Note: the PDK is modified. The flow below ran on ASAP7 with modified .lib files, in which the cells' delays, pin capacitances and power were randomly rescaled. The results are therefore not those of the original ASAP7. The other PDK files (.lef, .gds, wire RC) are unchanged.

`src/rtl/hog_pkg.sv`:
```
// Shared types and fixed-point widths for the HOG cell/block normalisation path.
package hog_pkg;

  typedef enum logic [1:0] {IDLE, BUSY, DONE} div_state_e;

  localparam int HOG_O_I_W = 4;
  localparam int HOG_O_F_W = 8;

endpackage

```
`src/rtl/div_step.sv`:
```
// One restoring division step: shift one dividend bit into the remainder and
// subtract the divisor when it fits.
module div_step #(
  parameter int B_W = 9
) (
  input  logic [B_W:0]   rem_i,
  input  logic           bit_i,
  input  logic [B_W-1:0] b_i,
  output logic [B_W:0]   rem_o,
  output logic           q_o
);

  logic [B_W:0] sh;

  // The bit shifted out of rem_i only matters as "definitely >= b"; the
  // wrapped subtraction is exact because the true difference is below b.
  assign sh    = {rem_i[B_W-1:0], bit_i};
  assign q_o   = rem_i[B_W] | (sh >= {1'b0, b_i});
  assign rem_o = q_o ? (sh - {1'b0, b_i}) : sh;

endmodule

```
`src/rtl/div_seq.sv`:
```
// Iterative unsigned fixed-point divider, o = (a << O_F_W) / b, with
// saturation on divide-by-zero and integer overflow.
module div_seq
  import hog_pkg::*;
#(
  parameter int A_W          = 9,
  parameter int B_W          = 9,
  parameter int O_I_W        = HOG_O_I_W,
  parameter int O_F_W        = HOG_O_F_W,
  parameter int BITS_PER_CYC = 1
) (
  input  logic                   clk,
  input  logic                   rst_n,
  input  logic                   in_valid,
  output logic                   in_ready,
  input  logic [A_W-1:0]         a,
  input  logic [B_W-1:0]         b,
  output logic                   out_valid,
  input  logic                   out_ready,
  output logic [O_I_W+O_F_W-1:0] o,
  output logic                   dz,
  output logic                   ovf
);

  localparam int O_W   = O_I_W + O_F_W;
  localparam int N     = A_W + O_F_W;
  localparam int N_P   = BITS_PER_CYC * ((N + BITS_PER_CYC - 1) / BITS_PER_CYC);
  localparam int ITER  = N_P / BITS_PER_CYC;
  localparam int CNT_W = $clog2(ITER + 1);

  if (!(BITS_PER_CYC == 1 || BITS_PER_CYC == 2 || BITS_PER_CYC == 4)) begin : g_bad_bpc
    $error("div_seq: BITS_PER_CYC must be 1, 2 or 4");
  end

  div_state_e         state_q, state_d;
  logic [CNT_W-1:0]   count_q, count_d;
  // Dividend bits leave at the top while quotient bits enter at the bottom.
  logic [N_P-1:0]     div_q, div_d;
  logic [B_W:0]       rem_q, rem_d;
  logic [B_W-1:0]     b_q, b_d;
  logic [O_W-1:0]     o_q, o_d;
  logic               dz_q, dz_d, ovf_q, ovf_d;

  logic [BITS_PER_CYC:0][B_W:0] rem_c;
  logic [BITS_PER_CYC-1:0]      qbits;
  logic [N_P-1:0]               div_nxt;
  logic                         sat;

  assign rem_c[0] = rem_q;

  for (genvar k = 0; k < BITS_PER_CYC; k++) begin : g_step
    div_step #(.B_W(B_W)) u_step (
      .rem_i (rem_c[k]),
      .bit_i (div_q[N_P-1-k]),
      .b_i   (b_q),
      .rem_o (rem_c[k+1]),
      .q_o   (qbits[BITS_PER_CYC-1-k])
    );
  end

  assign div_nxt = {div_q[N_P-BITS_PER_CYC-1:0], qbits};
  assign sat     = |(div_nxt >> O_W);

  always_comb begin
    state_d   = state_q;
    count_d   = count_q;
    div_d     = div_q;
    rem_d     = rem_q;
    b_d       = b_q;
    o_d       = o_q;
    dz_d      = dz_q;
    ovf_d     = ovf_q;
    in_ready  = 1'b0;
    out_valid = 1'b0;
    case (state_q)
      IDLE: begin
        in_ready = 1'b1;
        if (in_valid) begin
          div_d = N_P'({a, {O_F_W{1'b0}}});
          rem_d = '0;
          b_d   = b;
          ovf_d = 1'b0;
          if (b == '0) begin
            state_d = DONE;
            dz_d    = 1'b1;
            o_d     = '1;
          end else begin
            state_d = BUSY;
            dz_d    = 1'b0;
            count_d = CNT_W'(ITER);
          end
        end
      end
      BUSY: begin
        div_d   = div_nxt;
        rem_d   = rem_c[BITS_PER_CYC];
        count_d = count_q - 1'b1;
        if (count_q == CNT_W'(1)) begin
          state_d = DONE;
          ovf_d   = sat;
          o_d     = sat ? '1 : div_nxt[O_W-1:0];
        end
      end
      DONE: begin
        out_valid = 1'b1;
        if (out_ready) state_d = IDLE;
      end
      default: state_d = IDLE;
    endcase
  end

  always_ff @(posedge clk or negedge rst_n) begin
    if (!rst_n) begin
      state_q <= IDLE;
      count_q <= '0;
      div_q   <= '0;
      rem_q   <= '0;
      b_q     <= '0;
      o_q     <= '0;
      dz_q    <= 1'b0;
      ovf_q   <= 1'b0;
    end else begin
      state_q <= state_d;
      count_q <= count_d;
      div_q   <= div_d;
      rem_q   <= rem_d;
      b_q     <= b_d;
      o_q     <= o_d;
      dz_q    <= dz_d;
      ovf_q   <= ovf_d;
    end
  end

  assign o   = o_q;
  assign dz  = dz_q;
  assign ovf = ovf_q;

endmodule

```
`config.mk`:
```
export PLATFORM = asap7
export DESIGN_NAME = div_seq
export DESIGN_NICKNAME = d
export VERILOG_FILES = /design/src/rtl/hog_pkg.sv /design/src/rtl/div_step.sv /design/src/rtl/div_seq.sv
export SDC_FILE = /design/constraint.sdc
export NUM_CORES = 1
export LEC_CHECK = 0
export BUFFER_PORTS_ARGS = -buffer_cell BUFx4_ASAP7_75t_R
export CAP_MARGIN = 20
export CORE_ASPECT_RATIO = 0.6
export CORE_MARGIN = 1.2
export CORE_UTILIZATION = 45
export CORNER = TC
export DETAILED_ROUTE_END_ITERATION = 7
export PLACE_DENSITY = 0.72
export SLEW_MARGIN = 40
export SYNTH_ARGS = -nofsm -noshare
export SYNTH_HDL_FRONTEND = slang
export SYNTH_SLANG_ARGS = --single-unit
export TC_NLDM_LIB_FILES = /design/modified/asap7sc7p5t_AO_RVT_TT_nldm_211120.lib /design/modified/asap7sc7p5t_INVBUF_RVT_TT_nldm_220122.lib /design/modified/asap7sc7p5t_OA_RVT_TT_nldm_211120.lib /design/modified/asap7sc7p5t_SIMPLE_RVT_TT_nldm_211120.lib /design/modified/asap7sc7p5t_SEQ_RVT_TT_nldm_220123.lib
```
`constraint.sdc`:
```
# times in ps, capacitances in fF
create_clock -name clk -period 374 [get_ports clk]
set_input_delay 93.5 -clock clk [delete_from_list [all_inputs] [get_ports clk]]
set_output_delay 93.5 -clock clk [all_outputs]
set_load 1 [all_outputs]
```
`asap7_excerpts/config.mk`:
```
# Some lines of asap7/config.mk
# The design's config.mk overrides what is set with ?=.
export DONT_USE_CELLS          = *x1p*_ASAP7* *xp*_ASAP7*
export DONT_USE_CELLS          += SDF* ICG*
export IO_PLACER_H             ?= M4
export IO_PLACER_V             ?= M5
export PLACE_DENSITY ?= 0.60
export MIN_ROUTING_LAYER       ?= M2
export MIN_CLK_ROUTING_LAYER   ?= M4
export MAX_ROUTING_LAYER       ?= M7
```
`asap7_excerpts/tech.lef`:
```
# Some lines of asap7/lef/asap7_tech_1x_201209.lef
LAYER M1
  TYPE ROUTING ;
  DIRECTION VERTICAL ;
  PITCH 0.036 ;
  WIDTH 0.018 ;
END M1
LAYER M2
  TYPE ROUTING ;
  DIRECTION HORIZONTAL ;
  WIDTH 0.018 ;
  PITCH 0.045 0.036 ;
END M2
LAYER M3
  TYPE ROUTING ;
  DIRECTION VERTICAL ;
  PITCH 0.036 ;
  WIDTH 0.018 ;
END M3
LAYER M4
  TYPE ROUTING ;
  DIRECTION HORIZONTAL ;
  PITCH 0.048 ;
  WIDTH 0.024 ;
END M4
LAYER M5
  TYPE ROUTING ;
  DIRECTION VERTICAL ;
  PITCH 0.048 ;
  WIDTH 0.024 ;
END M5
LAYER M6
  TYPE ROUTING ;
  DIRECTION HORIZONTAL ;
  PITCH 0.064 ;
  WIDTH 0.032 ;
END M6
LAYER M7
  TYPE ROUTING ;
  DIRECTION VERTICAL ;
  PITCH 0.064 ;
  WIDTH 0.032 ;
  TYPE ROUTING ;
  DIRECTION VERTICAL ;
END M7
# Some lines of asap7/lef/asap7sc7p5t_28_R_1x_220121a.lef
SITE asap7sc7p5t
  CLASS CORE ;
  SIZE 0.054 BY 0.270 ;
END asap7sc7p5t
```
`asap7_excerpts/setRC.tcl`:
```
# Some lines of asap7/setRC.tcl
# kohm/um and fF/um, for estimates until the routed wires are extracted.
set_layer_rc -layer M2 -resistance 4.62311E-02 -capacitance 1.84542E-01
set_layer_rc -layer M3 -resistance 3.63251E-02 -capacitance 1.53955E-01
set_layer_rc -layer M4 -resistance 2.03083E-02 -capacitance 1.89434E-01
set_layer_rc -layer M5 -resistance 1.93005E-02 -capacitance 1.71593E-01
set_layer_rc -layer M6 -resistance 1.18619E-02 -capacitance 1.76146E-01
set_layer_rc -layer M7 -resistance 1.25311E-02 -capacitance 1.47030E-01
set_wire_rc -signal -resistance 3.23151E-02 -capacitance 1.73323E-01
set_wire_rc -clock -resistance 5.13971E-02 -capacitance 1.44549E-01
```
`asap7_excerpts/modified/cells.lib`:
```
/* modified .lib (not the original values) */
/* Excerpt of the modified library that the flow read. It holds, for a selection of cell families,
   the type with the most total area after synthesis (run 1). It also covers part of the worst setup
   path after synthesis (run 1). Some of that path's arcs have their delay table, with only the
   index points near the path's slews and loads. Where several tables fit an arc's edges, the
   slowest sets its delay; tables that set no delay on this path are left out. The other tables are
   samples, cut to their first index points. All files have the units and conditions of the first.
   Everything else is left out. */
/* /design/modified/asap7sc7p5t_AO_RVT_TT_nldm_211120.lib (modified) */
library (asap7sc7p5t_AO_RVT_TT_nldm_211120) {
  delay_model : table_lookup;
  capacitive_load_unit (1,ff);
  leakage_power_unit : "1pW";
  time_unit : "1ps";
  voltage_unit : "1V";
  nom_voltage : 0.7;
  lu_table_template (delay_template_7x7_x1) {
    variable_1 : input_net_transition;
    variable_2 : total_output_net_capacitance;
  }
  power_lut_template (power_template_7x7_x1) {
    variable_1 : input_transition_time;
    variable_2 : total_output_net_capacitance;
  }
  cell (AO32x1_ASAP7_75t_R) {
    area : 0.11664;
    pin (Y) {
      direction : output;
      function : "(A1 * A2 * A3) + (B1 * B2)";
      max_capacitance : 46.08;
      timing () {
        related_pin : "A3";
        timing_sense : positive_unate;
        timing_type : combinational;
        when : "(A1 * A2 * B1 * !B2)";
        cell_fall (delay_template_7x7_x1) {
          index_1 ("5, 10, 20");
          index_2 ("0.72, 1.44");
          values ( \
            "19.4009, 21.644", \
            "20.3152, 22.5502", \
            "22.0481, 24.2886" \
          );
        }
      }
    }
    pin (A1) {
      direction : input;
      capacitance : 0.467231;
      rise_capacitance : 0.463615;
      fall_capacitance : 0.467231;
    }
    pin (A2) {
      direction : input;
      capacitance : 0.387691;
      rise_capacitance : 0.387691;
      fall_capacitance : 0.384259;
    }
    pin (A3) {
      direction : input;
      capacitance : 0.432754;
      rise_capacitance : 0.432754;
      fall_capacitance : 0.428777;
    }
    pin (B1) {
      direction : input;
      capacitance : 0.412037;
      rise_capacitance : 0.412037;
      fall_capacitance : 0.412024;
    }
    pin (B2) {
      direction : input;
      capacitance : 0.373054;
      rise_capacitance : 0.373054;
      fall_capacitance : 0.367791;
    }
  }
  cell (AOI22x1_ASAP7_75t_R) {
    area : 0.1458;
    leakage_power () {
      value : 278.62;
    }
    pin (Y) {
      direction : output;
      function : "(!A1 * !B1) + (!A1 * !B2) + (!A2 * !B1) + (!A2 * !B2)";
      max_capacitance : 46.08;
      internal_power () {
        related_pin : "B2";
        when : "(!A1 * !A2 * B1)";
        rise_power (power_template_7x7_x1) {
          index_1 ("5, 10");
          index_2 ("0.72, 1.44, 2.88");
          values ( \
            "0.57907, 0.584534, 0.589436", \
            "0.567927, 0.574689, 0.581802" \
          );
        }
      }
    }
    pin (A1) {
      direction : input;
      capacitance : 0.996263;
      rise_capacitance : 0.996263;
      fall_capacitance : 0.979932;
    }
    pin (A2) {
      direction : input;
      capacitance : 1.12109;
      rise_capacitance : 1.12103;
      fall_capacitance : 1.12109;
    }
    pin (B1) {
      direction : input;
      capacitance : 0.909033;
      rise_capacitance : 0.909033;
      fall_capacitance : 0.908156;
    }
    pin (B2) {
      direction : input;
      capacitance : 1.04286;
      rise_capacitance : 1.02983;
      fall_capacitance : 1.04286;
    }
  }
}
/* /design/modified/asap7sc7p5t_INVBUF_RVT_TT_nldm_220122.lib (modified) */
library (asap7sc7p5t_INVBUF_RVT_TT_nldm_211120) {
  lu_table_template (delay_template_7x7_x1) {
    variable_1 : input_net_transition;
    variable_2 : total_output_net_capacitance;
  }
  cell (BUFx2_ASAP7_75t_R) {
    area : 0.0729;
    leakage_power () {
      value : 110.505;
    }
    pin (Y) {
      direction : output;
      function : "A";
      max_capacitance : 92.16;
    }
    pin (A) {
      direction : input;
      capacitance : 0.603735;
      rise_capacitance : 0.603735;
      fall_capacitance : 0.60368;
    }
  }
  cell (BUFx6f_ASAP7_75t_R) {
    area : 0.1458;
    pin (Y) {
      direction : output;
      function : "A";
      max_capacitance : 184.32;
      timing () {
        related_pin : "A";
        timing_sense : positive_unate;
        timing_type : combinational;
        cell_fall (delay_template_7x7_x1) {
          index_1 ("5, 10, 20");
          index_2 ("5.76, 11.52, 23.04");
          values ( \
            "16.2939, 19.6777, 25.7178", \
            "17.9426, 21.3332, 27.3826", \
            "21.131, 24.522, 30.557" \
          );
        }
      }
    }
    pin (A) {
      direction : input;
      capacitance : 1.35924;
      rise_capacitance : 1.35791;
      fall_capacitance : 1.35924;
    }
  }
  cell (INVx1_ASAP7_75t_R) {
    area : 0.04374;
    leakage_power () {
      value : 42.9734;
    }
    pin (Y) {
      direction : output;
      function : "!A";
      max_capacitance : 46.08;
      timing () {
        related_pin : "A";
        timing_sense : negative_unate;
        timing_type : combinational;
        cell_rise (delay_template_7x7_x1) {
          index_1 ("10, 20, 40, 80");
          index_2 ("0.72, 1.44");
          values ( \
            "7.91642, 10.5705", \
            "10.5498, 13.8944", \
            "14.2778, 18.8357", \
            "19.1863, 25.5922" \
          );
        }
      }
    }
    pin (A) {
      direction : input;
      capacitance : 0.781109;
      rise_capacitance : 0.781109;
      fall_capacitance : 0.780755;
    }
  }
}
/* /design/modified/asap7sc7p5t_OA_RVT_TT_nldm_211120.lib (modified) */
library (asap7sc7p5t_OA_RVT_TT_nldm_211120) {
  lu_table_template (delay_template_7x7_x1) {
    variable_1 : input_net_transition;
    variable_2 : total_output_net_capacitance;
  }
  cell (OA211x2_ASAP7_75t_R) {
    area : 0.11664;
    leakage_power () {
      value : 236.085;
    }
    pin (Y) {
      direction : output;
      function : "(A1 * B * C) + (A2 * B * C)";
      max_capacitance : 92.16;
      timing () {
        related_pin : "A2";
        timing_sense : positive_unate;
        timing_type : combinational;
        cell_fall (delay_template_7x7_x1) {
          index_1 ("10, 20");
          index_2 ("1.44, 2.88");
          values ( \
            "28.9406, 32.4241", \
            "31.4983, 34.978" \
          );
        }
      }
    }
    pin (A1) {
      direction : input;
      capacitance : 0.610115;
      rise_capacitance : 0.603904;
      fall_capacitance : 0.610115;
    }
    pin (A2) {
      direction : input;
      capacitance : 0.646135;
      rise_capacitance : 0.645814;
      fall_capacitance : 0.646135;
    }
    pin (B) {
      direction : input;
      capacitance : 0.492265;
      rise_capacitance : 0.492265;
      fall_capacitance : 0.484436;
    }
    pin (C) {
      direction : input;
      capacitance : 0.505567;
      rise_capacitance : 0.505567;
      fall_capacitance : 0.49482;
    }
  }
}
/* /design/modified/asap7sc7p5t_SIMPLE_RVT_TT_nldm_211120.lib (modified) */
library (asap7sc7p5t_SIMPLE_RVT_TT_nldm_211120) {
  lu_table_template (delay_template_7x7_x1) {
    variable_1 : input_net_transition;
    variable_2 : total_output_net_capacitance;
  }
  power_lut_template (power_template_7x7_x1) {
    variable_1 : input_transition_time;
    variable_2 : total_output_net_capacitance;
  }
  cell (AND2x2_ASAP7_75t_R) {
    area : 0.08748;
    leakage_power () {
      value : 131.812;
    }
    pin (Y) {
      direction : output;
      function : "(A * B)";
      max_capacitance : 92.16;
      timing () {
        related_pin : "B";
        timing_sense : positive_unate;
        timing_type : combinational;
        cell_rise (delay_template_7x7_x1) {
          index_1 ("10, 20, 40");
          index_2 ("1.44, 2.88");
          values ( \
            "17.6753, 20.7038", \
            "20.2357, 23.2419", \
            "24.5159, 27.5956" \
          );
        }
      }
    }
    pin (A) {
      direction : input;
      capacitance : 0.478493;
      rise_capacitance : 0.478493;
      fall_capacitance : 0.465402;
    }
    pin (B) {
      direction : input;
      capacitance : 0.521059;
      rise_capacitance : 0.520765;
      fall_capacitance : 0.521059;
    }
  }
  cell (FAx1_ASAP7_75t_R) {
    area : 0.20412;
    pin (CON) {
      direction : output;
      function : "(!A * !B) + (!A * !CI) + (!B * !CI)";
      max_capacitance : 46.08;
      timing () {
        related_pin : "CI";
        timing_sense : negative_unate;
        timing_type : combinational;
        when : "(A * !B)";
        cell_fall (delay_template_7x7_x1) {
          index_1 ("10, 20, 40");
          index_2 ("1.44, 2.88");
          values ( \
            "17.6597, 25.0484", \
            "20.4152, 27.8873", \
            "26.1174, 33.5841" \
          );
        }
      }
    }
    pin (SN) {
      direction : output;
      function : "(A * B * !CI) + (A * !B * CI) + (!A * B * CI) + (!A * !B * !CI)";
      max_capacitance : 46.08;
    }
    pin (A) {
      direction : input;
      capacitance : 1.82696;
      rise_capacitance : 1.82329;
      fall_capacitance : 1.82696;
    }
    pin (B) {
      direction : input;
      capacitance : 1.99671;
      rise_capacitance : 1.99586;
      fall_capacitance : 1.99671;
    }
    pin (CI) {
      direction : input;
      capacitance : 1.49446;
      rise_capacitance : 1.4923;
      fall_capacitance : 1.49446;
    }
  }
  cell (MAJx2_ASAP7_75t_R) {
    area : 0.13122;
    leakage_power () {
      value : 186.809;
    }
    pin (Y) {
      direction : output;
      function : "(A * B) + (A * C) + (B * C)";
      max_capacitance : 92.16;
    }
    pin (A) {
      direction : input;
      capacitance : 0.597618;
      rise_capacitance : 0.597254;
      fall_capacitance : 0.597618;
    }
    pin (B) {
      direction : input;
      capacitance : 1.12771;
      rise_capacitance : 1.11877;
      fall_capacitance : 1.12771;
    }
    pin (C) {
      direction : input;
      capacitance : 0.95901;
      rise_capacitance : 0.95901;
      fall_capacitance : 0.958178;
    }
  }
  cell (NAND2x1_ASAP7_75t_R) {
    area : 0.08748;
    leakage_power () {
      value : 90.3231;
    }
    pin (Y) {
      direction : output;
      function : "(!A) + (!B)";
      max_capacitance : 46.08;
      timing () {
        related_pin : "A";
        timing_sense : negative_unate;
        timing_type : combinational;
        cell_rise (delay_template_7x7_x1) {
          index_1 ("5, 10, 20");
          index_2 ("0.72, 1.44");
          values ( \
            "6.22626, 8.00478", \
            "7.2555, 9.0924", \
            "9.45042, 11.2527" \
          );
        }
      }
      internal_power () {
        related_pin : "B";
        rise_power (power_template_7x7_x1) {
          index_1 ("5, 10");
          index_2 ("0.72, 1.44");
          values ( \
            "0.174506, 0.181447", \
            "0.16764, 0.173079" \
          );
        }
      }
    }
    pin (A) {
      direction : input;
      capacitance : 1.109;
      rise_capacitance : 1.109;
      fall_capacitance : 1.06845;
    }
    pin (B) {
      direction : input;
      capacitance : 1.10917;
      rise_capacitance : 1.1075;
      fall_capacitance : 1.10917;
    }
  }
  cell (NOR2x1_ASAP7_75t_R) {
    area : 0.08748;
    leakage_power () {
      value : 100.937;
    }
    pin (Y) {
      direction : output;
      function : "(!A * !B)";
      max_capacitance : 46.08;
    }
    pin (A) {
      direction : input;
      capacitance : 1.14155;
      rise_capacitance : 1.09867;
      fall_capacitance : 1.14155;
    }
    pin (B) {
      direction : input;
      capacitance : 1.15959;
      rise_capacitance : 1.15959;
      fall_capacitance : 1.15677;
    }
  }
  cell (NOR3x2_ASAP7_75t_R) {
    area : 0.2916;
    pin (Y) {
      direction : output;
      function : "(!A * !B * !C)";
      max_capacitance : 92.16;
      timing () {
        related_pin : "B";
        timing_sense : negative_unate;
        timing_type : combinational;
        cell_rise (delay_template_7x7_x1) {
          index_1 ("5, 10, 20");
          index_2 ("1.44, 2.88, 5.76");
          values ( \
            "6.47153, 8.11311, 11.339", \
            "7.3085, 8.95429, 12.1944", \
            "8.64466, 10.4352, 13.697" \
          );
        }
      }
    }
    pin (A) {
      direction : input;
      capacitance : 3.03565;
      rise_capacitance : 3.03565;
      fall_capacitance : 3.02671;
    }
    pin (B) {
      direction : input;
      capacitance : 2.96872;
      rise_capacitance : 2.85253;
      fall_capacitance : 2.96872;
    }
    pin (C) {
      direction : input;
      capacitance : 2.7386;
      rise_capacitance : 2.60968;
      fall_capacitance : 2.7386;
    }
  }
  cell (OR3x1_ASAP7_75t_R) {
    area : 0.08748;
    leakage_power () {
      value : 80.0171;
    }
    pin (Y) {
      direction : output;
      function : "(A) + (B) + (C)";
      max_capacitance : 46.08;
      timing () {
        related_pin : "A";
        timing_sense : positive_unate;
        timing_type : combinational;
        cell_rise (delay_template_7x7_x1) {
          index_1 ("5, 10");
          index_2 ("0.72, 1.44");
          values ( \
            "10.6438, 13.092", \
            "11.9843, 14.4279" \
          );
        }
      }
    }
    pin (A) {
      direction : input;
      capacitance : 0.520528;
      rise_capacitance : 0.520528;
      fall_capacitance : 0.518683;
    }
    pin (B) {
      direction : input;
      capacitance : 0.486695;
      rise_capacitance : 0.476734;
      fall_capacitance : 0.486695;
    }
    pin (C) {
      direction : input;
      capacitance : 0.486946;
      rise_capacitance : 0.476056;
      fall_capacitance : 0.486946;
    }
  }
  cell (TIEHIx1_ASAP7_75t_R) {
    area : 0.04374;
    leakage_power () {
      value : 0.745308;
    }
    pin (H) {
      direction : output;
      function : "1";
    }
  }
  cell (XNOR2x2_ASAP7_75t_R) {
    area : 0.16038;
    leakage_power () {
      value : 345.344;
    }
    pin (Y) {
      direction : output;
      function : "(A * B) + (!A * !B)";
      max_capacitance : 92.16;
      timing () {
        related_pin : "A";
        timing_sense : positive_unate;
        timing_type : combinational;
        when : "B";
        cell_rise (delay_template_7x7_x1) {
          index_1 ("5, 10");
          index_2 ("1.44, 2.88, 5.76");
          values ( \
            "11.8424, 13.8409, 17.2731", \
            "12.4668, 14.4651, 17.8979" \
          );
        }
      }
    }
    pin (A) {
      direction : input;
      capacitance : 0.826757;
      rise_capacitance : 0.823134;
      fall_capacitance : 0.826757;
    }
    pin (B) {
      direction : input;
      capacitance : 0.799296;
      rise_capacitance : 0.799296;
      fall_capacitance : 0.710404;
    }
  }
}
/* /design/modified/asap7sc7p5t_SEQ_RVT_TT_nldm_220123.lib (modified) */
library (asap7sc7p5t_SEQ_RVT_TT_nldm_220123) {
  lu_table_template (delay_template_7x7) {
    variable_1 : input_net_transition;
    variable_2 : total_output_net_capacitance;
  }
  power_lut_template (passive_power_template_7x1) {
    variable_1 : input_transition_time;
  }
  cell (DFFASRHQNx1_ASAP7_75t_R) {
    area : 0.37908;
    leakage_power () {
      value : 317.411;
    }
    pin (QN) {
      direction : output;
      function : "IQN";
      max_capacitance : 46.08;
      timing () {
        related_pin : "CLK";
        timing_sense : non_unate;
        timing_type : rising_edge;
        cell_fall (delay_template_7x7) {
          index_1 ("5, 10");
          index_2 ("1.44, 2.88, 5.76, 11.52");
          values ( \
            "33.7171, 38.9853, 46.7743, 59.3108", \
            "34.7176, 39.9883, 47.7772, 60.3165" \
          );
        }
      }
    }
    pin (CLK) {
      direction : input;
      capacitance : 0.444383;
      rise_capacitance : 0.444383;
      fall_capacitance : 0.442652;
      internal_power () {
        when : "(!D * !RESETN * !SETN * !QN)";
        rise_power (passive_power_template_7x1) {
          index_1 ("5, 10, 20");
          values ( \
            "0.248323, 0.24562, 0.241082" \
          );
        }
      }
    }
    pin (D) {
      direction : input;
      capacitance : 0.539212;
      rise_capacitance : 0.539212;
      fall_capacitance : 0.536405;
    }
    pin (RESETN) {
      direction : input;
      capacitance : 0.710198;
      rise_capacitance : 0.710198;
      fall_capacitance : 0.707831;
    }
    pin (SETN) {
      direction : input;
      capacitance : 1.03627;
      rise_capacitance : 1.03415;
      fall_capacitance : 1.03627;
    }
    ff (IQN,IQNN) {
      clear : "!SETN";
      clocked_on : "CLK";
      next_state : "!D";
      preset : "!RESETN";
    }
  }
}
```
(results with the modified .lib)
# Yosys cells after proc, flatten, opt, wreduce, memory -nomap -nowiden
# Index checks and enable logic that the tools add are counted.
[word_totals]
reg_bits = 57
elab_cells = 54
[classes]
reduce_logical = 10
addsub = 2
n_eq_ne = 8
bitwise_logic = 1
muxes = 24
order_cmp = 1
[op_table]
columns = ["cell", "count"]
rows = [
  ["two-way mux 12 bit", 4],
  ["one-hot mux 17 bit (2 select lines)", 1],
  ["one-hot mux 12 bit (2 select lines)", 1],
  ["two-way mux 10 bit", 2],
  ["one-hot mux 10 bit (2 select lines)", 1],
  ["two-way mux 17 bit", 1],
  ["greater-or-equal comparator 10 x 9 -> 1 bit", 1],
  ["two-way mux 5 bit", 2],
  ["!= test 2 bit (second input constant)", 5],
  ["one-hot mux 5 bit (2 select lines)", 1],
  ["subtractor 10 x 9 -> 10 bit", 1],
  ["logical NOT 9 bit", 1],
  ["AND reduction 3 bit", 3],
  ["two-way mux 2 bit", 4],
  ["one-hot mux 2 bit (3 select lines)", 1],
  ["equality test 5 x 1 -> 1 bit (second input constant)", 1],
  ["two-way mux 1 bit", 5],
  ["OR reduction 5 bit", 1],
  ["subtractor 5 x 1 -> 5 bit (second input constant)", 1],
  ["AND reduction 2 bit", 2],
  ["AND reduction 4 bit", 1],
  ["equality test 2 x 1 -> 1 bit (second input constant)", 1],
  ["equality test 2 bit (second input constant)", 1],
  ["logical NOT 2 bit", 1],
  ["other kinds (3)", 3],
]

# Depth between registers and ports, before layout
# Gate-level depths: netlist (run 1).
[depth]
depth_word = 5
depth_mapped = 12

# Hierarchy
# A second synthesis (run 1) with hierarchy kept.
[hier_totals]
cells_unflattened = 372
area_unflattened_um2 = 51.526
[by_module_without_submodules]
columns = ["mod", "n_inst", "seq_area_each_um2", "area_per_inst_um2", "cells_per_inst"]
rows = [
  ["div_seq", 1, 21.608, 41.057, 276],
  ["div_step", 1, 0.000, 10.468, 96],
]

# Least setup slack after synthesis (run 1)
# OpenSTA, ideal clock, no wires.
[synth_timing]
path_kind = "reg-to-reg"
from = "register b_q[0]"
to = "register rem_q[0]"
period_less_slack_ps = 280.2
arrival_time_ps = 275.9
n_path_buf = 3
path_slack_ps = 93.8
stages_incl_launch_ff = 13
setup_ps = 4.4
path_cell_list = "DFFASRHQNx1 INVx1 AND2x2 FAx1 MAJx2 OA211x2 OA211x2 BUFx6f NOR3x2 BUFx12f OAI21x1 AO32x1 BUFx3"
[synth_via]
elab_chain_len = 4
word_cells_on_any_way = 5
classes_between = "add/sub: 1; order compare: 1; mux: 2; bitwise: 1"
[synth_rtl]
columns = ["item", "line_no", "source"]
rows = [
  ["start, declared", "div_seq.sv:40", "logic [B_W-1:0] b_q, b_d;"],
  ["start signal, assigned", "div_seq.sv:118", "b_q <= '0;"],
  ["start signal, assigned", "div_seq.sv:127", "b_q <= b_d;"],
  ["greater-or-equal comparator 10 x 9 -> 1 bit", "div_step.sv:18", "assign q_o = rem_i[B_W] | (sh >= {1'b0, b_i});"],
  ["bitwise OR 1 bit", "div_step.sv:18", ""],
  ["two-way mux 10 bit *", "div_step.sv:19", "assign rem_o = q_o ? (sh - {1'b0, b_i}) : sh;"],
  ["one-hot mux 10 bit (2 select lines) *", "div_seq.sv:75", "case (state_q)"],
  ["end signal, assigned", "div_seq.sv:126", "rem_q <= rem_d;"],
  ["end, declared", "div_seq.sv:39", "logic [B_W:0] rem_q, rem_d;"],
]
# Mark *: on every way between the ends. The rest lies on a longest branch, timed or not.
# A chain may end at the register's enable or synchronous reset.

# Worst setup path in the final report (run 1)
[layout_timing]
from = "register b_q[0]"
to = "register rem_q[7]"
# Same word-level chain as after synthesis.

# The excerpt's cells in the synthesized netlist (run 1)
[synth_cells_by_type]
columns = ["lib_cell", "count", "area_um2"]
rows = [
  ["DFFASRHQNx1", 57, 21.608],
  ["AOI22x1", 12, 1.750],
  ["NAND2x1", 20, 1.750],
  ["INVx1", 38, 1.662],
  ["OA211x2", 14, 1.633],
  ["OR3x1", 18, 1.575],
  ["XNOR2x2", 8, 1.283],
  ["AND2x2", 14, 1.225],
  ["BUFx2", 14, 1.021],
  ["AO32x1", 7, 0.816],
  ["NOR2x1", 9, 0.787],
  ["MAJx2", 4, 0.525],
  ["BUFx6f", 3, 0.437],
  ["NOR3x2", 1, 0.292],
  ["FAx1", 1, 0.204],
  ["TIEHIx1", 1, 0.044],
  ["types not in the excerpt (21)", 105, 11.941],
  ["total", 326, 48.551],
]

# Worst setup path after synthesis (run 1), arc by arc
# OpenSTA, ideal clock, no wires.
[synth_path_start]
path_kind = "reg-to-reg"
launch_clk_at_ps = 0.0
[synth_arcs]
columns = ["lib_cell", "arc", "edge_in_out", "input_slew_ps", "fanout", "load_cap_fF", "cell_delay_ps", "out_arrival_ps"]
rows = [
  ["DFFASRHQNx1", "CLK->QN", "rise->fall", 0.0, 4, 3.78, 40.4, 40.4],
  ["INVx1", "A->Y", "fall->rise", 25.5, 2, 0.90, 12.5, 52.9],
  ["AND2x2", "B->Y", "rise->rise", 13.9, 1, 1.49, 18.8, 71.7],
  ["FAx1", "CI->CON", "rise->fall", 10.4, 2, 1.67, 18.9, 90.6],
  ["MAJx2", "C->Y", "fall->fall", 31.4, 2, 1.38, 30.3, 120.9],
  ["OA211x2", "A2->Y", "fall->fall", 10.8, 3, 1.83, 30.1, 151.0],
  ["OA211x2", "A2->Y", "fall->fall", 14.9, 1, 1.36, 30.0, 181.0],
  ["BUFx6f", "A->Y", "fall->fall", 13.5, 6, 6.64, 19.6, 200.6],
  ["NOR3x2", "B->Y", "fall->rise", 11.0, 7, 5.51, 12.1, 212.6],
  ["BUFx12f", "A->Y", "rise->rise", 19.4, 10, 11.74, 20.4, 233.0],
  ["OAI21x1", "A2->Y", "rise->fall", 12.9, 1, 0.43, 7.8, 240.8],
  ["AO32x1", "A3->Y", "fall->fall", 11.5, 1, 0.71, 20.5, 261.3],
  ["BUFx3", "A->Y", "fall->fall", 7.7, 1, 0.54, 14.5, 275.9],
]
[synth_capture]
arrival_time_ps = 275.9
t_required_ps = 369.6
path_slack_ps = 93.8

(results with the modified .lib)
==> summary.txt, run 1 <==
Max VDD drop: 6.17 mV
Remaining DRCs: 0
Synth Register Bits: 57
Core Util, Final: 0.535
Final setup violation count: 0
Avg Synthesized Cell Area: 0.149 sq um
Sequential Power Share: 0.307
Area growth, synth to finish: 15.2%
CTS root buf: BUFx4
Yosys cell types: 37
H-tree depth: 3
Leakage: 43.3 nW
routed wl M4: 104 um
CTS buffer count: 9
# nets final: 430
Port Buffers: 37
Antenna Nets Post-Route: 0
fraction of layout cells with a size suffix above 1: 0.294
required time of the critical path: 425 ps
vias in the first global route: 2,966
IO Pins: 38
Setup crit start kind: flip-flop
Initial Util: 0.465
Die Width: 15.8 um
cts repair resizes: 0
fin crit period: 279 ps
final WL: 891 um
min-delay worst type: flip-flop to flip-flop
most numerous cell on the critical path: OA211x2
M3 routed WL: 385 um
Cell Int Power: 0.645 mW
Worst-path clk slew: 17 ps
Net Sw Frac: 0.420
Clock power frac: 0.146
Mapped Cells: 326
Die Height: 10.4 um
routed via count: 3,292
post-synth top area share: 0.445
Post-synth ARST share: 1.00
worst-path fanout max: 6
Crit path buffers/inverters: 1
Site Rows: 29
outcome: complete, no violations
Slew Limit Fails: 0
worst skew pair latency: 55 ps
CTS sink count: 57
Routed WL per cell: 1.90 um
# Post-CTS Setup Buffers: 0
grt total ovfl: 0
CP endpoint kind: flip-flop
Synth top cells by count: DFFASRHQNx1, INVx1, NAND2x1
Power Density: 19,900 nW/um^2
Slowest-stage cell, CP: DFFASRHQNx1
unrepaired setup endpoints after global routing: no
CP max stage delay: 44 ps
DRT M2 WL: 377 um
CORE AREA: 104 sq um
Slew HR: 0.509
Total GRT Usage: 0.0681
DRT Pass-1 Iters: 4
worst path arrival time: 330 ps
combinational share of power: 0.547
Worst path top cell family by delay: compound AO/OA/AOI/OAI gates
Final Hold Vio Count: 0
pin count of the biggest net entering global routing: 58
top-count cell post-synth: DFFASRHQNx1
n_diodes: 0
Max Clock Freq: 3.58 GHz
Fill cells: 551
Iteration-0 DRC Markers: 91
fin crit share: 0.746
drt via density: 7.00
kind of critical path: flip-flop to flip-flop
Area contributors post-synth: DFFASRHQNx1, AOI22x1, NAND2x1
routability cong.: 0.551
Yosys top cell by area: DFFASRHQNx1
first-pass GRT wire length: 1430 um
crit path cell chain: INVx1, AND2x2, FAx1, MAJx2, OA211x2, OA211x2, OA31x2, OA211x2, OR3x1
DIE AREA: 165 sq um
prevailing post-synth register cell: DFFASRHQNx1
sequential-to-total area share from yosys stat: 0.445
setup_tns: 0 ps
post-cts hold buffer count: 0
hpwl dp: 643 um
Synth Warn #: 1
sw power: 0.468 mW
Cell Area, Synth: 48.6 sq um
clock skew: 3.82 ps
actual slew at the worst max-slew pin: 157 ps
CTS Buffer Depth: 2
maxcap violations: 0
CTS tree: built
-- kinds of logic after synthesis --
| kind of cell | share of synthesized area |
|---|---|
| compound gates | 0.262 |
| simple gates | 0.168 |
| buf+inv | 0.0829 |
| flops | 0.445 |
| xor+xnor | 0.0264 |
| fa+ha+maj | 0.0150 |
| other cells | 0.000901 |
-- power groups by stage --
stage | Combinational, mW | Clock, mW | Sequential, mW
3_5_place_dp | 0.607 | 0 | 0.344
2_1_floorplan | 0.624 | 0 | 0.318
4_1_cts | 0.609 | 0.164 | 0.341
5_1_grt | 0.638 | 0.171 | 0.348
3_3_place_gp | 0.602 | 0 | 0.343
6_report | 0.609 | 0.163 | 0.342
-- metrics by stage --
stage	cells	worst slack, ps	hold WS (ps)	instance area, sq um	power, mW
2_1_floorplan	382	93.8	31.7	51.0	0.942
3_3_place_gp	454	100	32.7	54.3	0.945
3_5_place_dp	454	96.5	33.1	54.3	0.951
4_1_cts	470	95.6	32.8	55.9	1.11
5_1_grt	470	88.6	34.1	55.9	1.16
6_report	470	95.0	32.7	55.9	1.11
-- flip-flops by register name, indices dropped and copies added, names as in the netlist --
signal,cells
ovf,1
rem_q,10
dz,1
b_q,9
div_q,17
count_q,5
state_q,2
o,12
-- area by class of cell --
cell class	count	area [sq um]	share of cell area
Multi-Input combinational cell	204	22.9	0.409
Sequential cell	57	21.6	0.386
Timing Repair Buffer	38	3.86	0.0691
Tie cell	57	2.49	0.0446
Inverter	40	1.78	0.0318
Tap cell	58	1.69	0.0302
Clock buffer	14	1.49	0.0266
Clock inverter	2	0.117	0.00209
-- path summary, 6_finish.rpt --
kind	end	cells past startpoint	slack, ps	startpoint
max	rem_q[7]$_DFFE_PN0P_	9	95	b_q[0]$_DFFE_PN0P_
min	o[7]$_DFFE_PN0P_	1	33	o[7]$_DFFE_PN0P_
max in group asynchronous	div_q[14]$_DFFE_PN0P_	1	271	rst_n
min reg2reg	o[7]$_DFFE_PN0P_	1	33	o[7]$_DFFE_PN0P_
max reg2reg	rem_q[7]$_DFFE_PN0P_	9	95	b_q[0]$_DFFE_PN0P_
min in group asynchronous	rem_q[6]$_DFFE_PN0P_	1	68	rst_n
-- layer usage --
layer	track usage	vias up	part of all wire
M1	-	1240	-
M2	0.176	1813	0.42
M3	0.112	210	0.43
M4	0.0279	29	0.12
M5	0.0214	0	0.027
M6	0	0	0
M7	0	-	0
-- placed cells by master, fill, tap and decap left out, types with 2 or more instances in the layout --
master and instances:
AOI211x1 2, BUFx2 3, OA31x2 3, AO21x1 15, NOR2x1 9, AND3x1 9, AOI22x1 12, OR2x2 6
BUFx8 2, MAJx2 4, AND4x1 2, INVx1 38, OAI22x1 10, OAI21x1 9, TIEHIx1 57, OA21x2 12
NAND2x1 20, OA211x2 14, OR3x1 18, AO221x1 3, AOI21x1 13, DFFASRHQNx1 57, AND5x1 2, XNOR2x2 8
AO32x1 7, INVx2 4, AND2x2 14, BUFx4 46, OR4x1 5
Note: power is estimated with default switching activity, not from simulation.
==> run 2, diff against run 1 <==
Clock period 374 ps to 270 ps, I/O delays scaled along.
(results with the modified .lib)
==> run 2 against run 1 <==
Effect of this change: wire length increased by 1.9%; first-iteration DRC count decreased by 15%; largest cell class unchanged; worst setup slack got worse by 93 ps; cell area increased by 2.7%; clock power increased by 87%; largest power group unchanged; hold slack got worse by 0.50 ps; combinational power increased by 50%; die area unchanged; cell count increased by 2.3%; register-to-register slack got worse by 93 ps.
==> summary.txt, run 2 (synthesized netlist as in run 1, its figures left out) <==
Non-Filler Instances: 481 (+2.3%)
CTS tree: built
combinational share of power: 0.544 (-0.003)
CTS buffer count: 9 (unchanged)
Port Buffers: 37 (unchanged)
routability cong.: 0.565 (+2.6%)
Top reg by flops: div_q
max reg flops: 17 (unchanged)
Slew Limit Fails: 0 (unchanged)
fin crit period: 268 ps (-10.7 ps)
DIE AREA: 165 sq um (unchanged)
Final setup violation count: 0 (unchanged)
routed via count: 3,365 (+2.2%)
Total GRT Usage: 0.0702 (+0.00204)
H-tree depth: 3 (unchanged)
outcome: complete, no violations
maxcap violations: 0 (unchanged)
CORE AREA: 104 sq um (unchanged)
Die Height: 10.4 um (unchanged)
Antenna Nets Post-Route: 0 (unchanged)
worst path arrival time: 320 ps (-10 ps)
final setup margin: 1.69 ps (-93.3 ps)
clock skew: 3.93 ps (+0.110 ps)
Worst-path clk slew: 22 ps (+4 ps)
required time of the critical path: 322 ps (-103 ps)
CTS Buffer Depth: 2 (unchanged)
Routed WL per cell: 1.89 um (-0.42%)
Die Width: 15.8 um (unchanged)
Area growth, synth to finish: 18.3%
drt via density: 7.00 (-0.12%)
CTS root buf: BUFx4
# placed instances: 463 (+2.0%)
setup_tns: 0 ps (unchanged)
Power Density: 29,200 nW/um^2 (+47%)
pin count of the biggest net entering global routing: 58 (unchanged)
CTS sink count: 57 (unchanged)
vias in the first global route: 3,049 (+2.8%)
Net Sw Frac: 0.405 (-0.0157)
Site Rows: 29 (unchanged)
Fill cells: 554 (+0.54%)
Sequential Power Share: 0.274 (-0.033)
Leakage: 45.2 nW (+4.4%)
grt total ovfl: 0 (unchanged)
worst-path fanout max: 6 (unchanged)
first-pass GRT wire length: 1480 um (+3.1%)
post-place setup slack: 3.08 ps (-93.4 ps)
fraction of layout cells with a size suffix above 1: 0.312 (+0.0184)
Initial Util: 0.465 (unchanged)
Clock power frac: 0.181 (+0.035)
kind of critical path: flip-flop to flip-flop
unrepaired setup endpoints after global routing: yes
most frequent cells in the layout: DFFASRHQNx1, TIEHIx1, BUFx4
Max Clock Freq: 3.73 GHz (+4.0%)
worst skew pair latency: 57 ps (+2 ps)
fin crit share: 0.994 (+0.248)
hpwl dp: 687 um (+6.7%)
DRT Pass-1 Iters: 4 (unchanged)
Max VDD drop: 7.77 mV (+26%)
IO Pins: 38 (unchanged)
Core Util, Final: 0.550 (+0.0147)
final WL: 908 um (+1.9%)
Setup crit start kind: flip-flop
Slew HR: 0.580 (+0.0710)
sw power: 0.679 mW (+45%)
CP endpoint kind: flip-flop
actual slew at the worst max-slew pin: 134 ps (-22.7 ps)
Fin Hold WS: 32.2 ps (-0.501 ps)
n_diodes: 0 (unchanged)
Cell Int Power: 0.998 mW (+55%)
Iteration-0 DRC Markers: 77 (-15%)
Final Hold Vio Count: 0 (unchanged)
post-cts hold buffer count: 0 (unchanged)
Remaining DRCs: 0 (unchanged)
min-delay worst type: flip-flop to flip-flop
# nets final: 441 (+2.6%)
==> run 2: cell count changes in the layout (fill, tap and decap cells not counted), sizes merged <==
cell | before | now
BUF | 52 | 60
INV | 42 | 45
==> run 2: layout make-up <==
cell class,instances,area (sq um),share of cell area
timing repair buffer,49,4.83,0.0840
tap,58,1.69,0.0294
clock inverter,5,0.379,0.00660
inverter,40,1.78,0.0310
clock buffer,11,1.79,0.0312
sequential,57,21.6,0.376
multi-input combinational,204,22.9,0.398
tie,57,2.49,0.0434
==> run 2: power by group through the flow <==
stage                     Combinational [mW]  Sequential (mW)  Clock (mW)
after floorplan                        0.865            0.441           0
after global placement                 0.881            0.462           0
after CTS                              0.896            0.459       0.306
final                                  0.913            0.460       0.304
after detailed placement               0.894            0.465           0
after global routing                   0.953            0.468       0.315
==> run 2: through the flow <==
stage	total power [mW]	instance area, sq um
4_1_cts	1.66	57.3
5_1_grt	1.74	57.4
3_3_place_gp	1.34	55.1
6_report	1.68	57.4
2_1_floorplan	1.31	51.0
3_5_place_dp	1.36	55.1
==> run 2: worst paths after layout <==
check	endpoint	slack [ps]	depth (start not counted)	startpoint
max	rem_q[7]$_DFFE_PN0P_	2	9	b_q[0]$_DFFE_PN0P_
max in group asynchronous	ovf$_DFFE_PN0P_	193	1	rst_n
min	o[5]$_DFFE_PN0P_	32	1	o[5]$_DFFE_PN0P_
max reg2reg	rem_q[7]$_DFFE_PN0P_	2	9	b_q[0]$_DFFE_PN0P_
min reg2reg	o[5]$_DFFE_PN0P_	32	1	o[5]$_DFFE_PN0P_
min in group asynchronous	rem_q[7]$_DFFE_PN0P_	44	1	rst_n
==> run 2: what timing repair did <==
action,CTS,global route
resized for setup,0,0
setup buffers,0,2
endpoints found under the setup margin,0,8
==> run 2: worst max-delay path, cell delays in order (launching register included) <==
cell and delay [ps]:
DFFASRHQNx1 37, INVx1 11, AND2x2 19, FAx1 20, MAJx2 31, OA211x2 31, OA211x2 41, OA31x2 25
OA211x2 27, OR3x1 21
==> run 2: metal layers <==
| metal | wire [um] | up-vias | track usage |
|---|---|---|---|
| M1 | - | 1262 | - |
| M2 | 388 | 1916 | 0.176 |
| M3 | 414 | 158 | 0.124 |
| M4 | 83 | 29 | 0.0284 |
| M5 | 21 | 0 | 0.0171 |
| M6 | 0 | 0 | 0 |
| M7 | 0 | - | 0 |
==> run 3, diff against run 2 <==
Settings changed: CTS_BUF_LIST set to BUFx4_ASAP7_75t_R BUFx8_ASAP7_75t_R.
(results with the modified .lib)
==> run 3 against run 2 <==
Effect of this change: count of clock-buffer cells in the layout decreased by 2; maximum frequency shrank 0.16%; first-iteration DRC count shrank 22%; sequential share of layout area rose by 0.46 points; clock skew is essentially flat; wire length increased by 0.55%; non-clock buffer count is the same; sequential power about the same; clock power decreased by 33%; die area is the same; register-to-register slack is essentially flat; hold slack hardly changed.
==> summary.txt, run 3 (synthesized netlist as in run 1, its figures left out) <==
outcome: complete, no violations
Slew Limit Fails: 0 (unchanged)
Max VDD drop: 7.07 mV (-9.0%)
CTS tree: built
# placed instances: 463 (unchanged)
Crit Reg-Reg Startpoint: b_q[0]$_DFFE_PN0P_
# Post-CTS Setup Buffers: 0 (unchanged)
number of cells on the critical path: 9 (unchanged)
most numerous cell on the critical path: OA211x2
Cell Int Power: 0.897 mW (-10%)
DIE AREA: 165 sq um (unchanged)
Port Buffers: 37 (unchanged)
Antenna Nets Post-Route: 0 (unchanged)
power consumption: 1.58 mW (-6.0%)
Area growth, synth to finish: 16.9%
routed via count: 3,353 (-0.36%)
kind of critical path: flip-flop to flip-flop
final setup margin: 1.28 ps (-0.417 ps)
worst-path fanout max: 6 (unchanged)
CP max stage delay: 42 ps (about the same)
CP endpoint kind: flip-flop
Remaining DRCs: 0 (unchanged)
CTS root buf: BUFx4
IO Pins: 38 (unchanged)
cts repair resizes: 0 (unchanged)
Power Density: 27,800 nW/um^2 (-4.8%)
drt via density: 6.97 (-0.36%)
fraction of layout cells with a size suffix above 1: 0.312 (unchanged)
maxcap violations: 0 (unchanged)
Die Height: 10.4 um (unchanged)
Setup crit start kind: flip-flop
worst r2r path cells: 9 (unchanged)
Crit path buffers/inverters: 1 (unchanged)
Final Hold Vio Count: 0 (unchanged)
vias in the first global route: 3,051 (+0.066%)
min-delay worst type: flip-flop to flip-flop
Fill cells: 556 (+0.36%)
Sequential Power Share: 0.292 (+0.018)
Max Clock Freq: 3.72 GHz (-0.16%)
actual slew at the worst max-slew pin: 126 ps (-8.55 ps)
n_diodes: 0 (unchanged)
Leakage: 44.2 nW (-2.2%)
Slew HR: 0.606 (+0.0267)
Non-Filler Instances: 481 (unchanged)
Routed WL per cell: 1.90 um (+0.55%)
Worst Setup EP: rem_q[7]$_DFFE_PN0P_
Slowest-stage cell, CP: OA211x2
Initial Util: 0.465 (unchanged)
Total GRT Usage: 0.0703 (+0.000128)
sw power: 0.680 mW (+0.15%)
final WL: 913 um (+0.55%)
worst path arrival time: 321 ps (about the same)
max reg flops: 17 (unchanged)
CORE AREA: 104 sq um (unchanged)
r2r setup slk: 1 ps (about the same)
Die Width: 15.8 um (unchanged)
Final setup violation count: 0 (unchanged)
Worst Setup SP: b_q[0]$_DFFE_PN0P_
hpwl dp: 687 um (unchanged)
unrepaired setup endpoints after global routing: yes
first-pass GRT wire length: 1480 um (+0.41%)
crit path cell chain: INVx1, AND2x2, FAx1, MAJx2, OA211x2, OA211x2, OA31x2, OA211x2, OR3x1
fin crit period: 269 ps (+0.417 ps)
fin crit share: 0.995 (+0.00154)
CTS sink count: 57 (unchanged)
H-tree depth: 3 (unchanged)
most frequent cells in the layout: DFFASRHQNx1, TIEHIx1, BUFx4
worst skew pair latency: 57 ps (about the same)
DRT Pass-1 Iters: 4 (unchanged)
pin count of the biggest net entering global routing: 58 (unchanged)
Core Util, Final: 0.543 (-0.00670)
clock skew: 3.90 ps (-0.0334 ps)
Net Sw Frac: 0.431 (+0.0263)
post-cts hold buffer count: 0 (unchanged)
Iteration-0 DRC Markers: 60 (-22%)
Clock power frac: 0.129 (-0.052)
combinational share of power: 0.579 (+0.035)
required time of the critical path: 322 ps (about the same)
routability cong.: 0.565 (unchanged)
Site Rows: 29 (unchanged)
CTS buffer count: 9 (unchanged)
setup_tns: 0 ps (unchanged)
Worst-path clk slew: 21 ps (about the same)
grt total ovfl: 0 (unchanged)
CTS Buffer Depth: 2 (unchanged)
Worst path top cell family by delay: compound AO/OA/AOI/OAI gates
Worst R2R End: rem_q[7]$_DFFE_PN0P_
# nets final: 441 (unchanged)
Top reg by flops: div_q
post-place setup slack: 3.08 ps (unchanged)
[run 3: cell types whose count changed in the layout (fill, tap and decap cells not counted), sizes merged]
| cell | before | now |
|---|---|---|
| BUF | 60 | 58 |
| INV | 45 | 47 |
[run 3: per-layer routing]
layer,track usage,wire length [um],vias up
M5,0.0186,19,0
M7,0,0,-
M6,0,0,0
M4,0.0263,85,25
M1,-,-,1262
M2,0.177,388,1913
M3,0.125,419,153
[run 3: per-stage QoR]
step | cell area [sq um] | hold WS (ps)
2_1_floorplan | 51.0 | 31.7
3_3_place_gp | 55.1 | 32.7
3_5_place_dp | 55.1 | 32.9
4_1_cts | 56.6 | 32.5
5_1_grt | 56.7 | 31.4
6_report | 56.7 | 32.2
[run 3: worst min-delay path by stage]
| stage | startpoint | cells past startpoint | slack [ps] | to |
|---|---|---|---|---|
| after detailed placement | o[0]$_DFFE_PN0P_ | 1 | 33 | o[0]$_DFFE_PN0P_ |
| after global routing | b[8] | 2 | 31 | b_q[8]$_DFFE_PN0P_ |
| after floorplan | o[0]$_DFFE_PN0P_ | 1 | 32 | o[0]$_DFFE_PN0P_ |
| final | o[5]$_DFFE_PN0P_ | 1 | 32 | o[5]$_DFFE_PN0P_ |
| after global placement | o[1]$_DFFE_PN0P_ | 1 | 33 | o[1]$_DFFE_PN0P_ |
| after CTS | o[0]$_DFFE_PN0P_ | 1 | 32 | o[0]$_DFFE_PN0P_ |
[run 3: area by class of cell]
class,instances,area [sq um],share of cell area
multi-input cells,204,22.9,0.403
flip-flops and latches,57,21.6,0.381
repair buffers,49,4.83,0.0850
tie cells,57,2.49,0.0439
inverters,40,1.78,0.0313
well taps,58,1.69,0.0298
clock buffers,9,0.919,0.0162
clock inverters,7,0.554,0.00976
[run 3: power groups by stage]
| stage | Combinational (mW) | Clock, mW | Sequential [mW] |
|---|---|---|---|
| after global placement | 0.881 | 0 | 0.462 |
| after global routing | 0.953 | 0.215 | 0.468 |
| final | 0.913 | 0.204 | 0.460 |
| after CTS | 0.897 | 0.206 | 0.459 |
| after floorplan | 0.865 | 0 | 0.441 |
| after detailed placement | 0.894 | 0 | 0.465 |
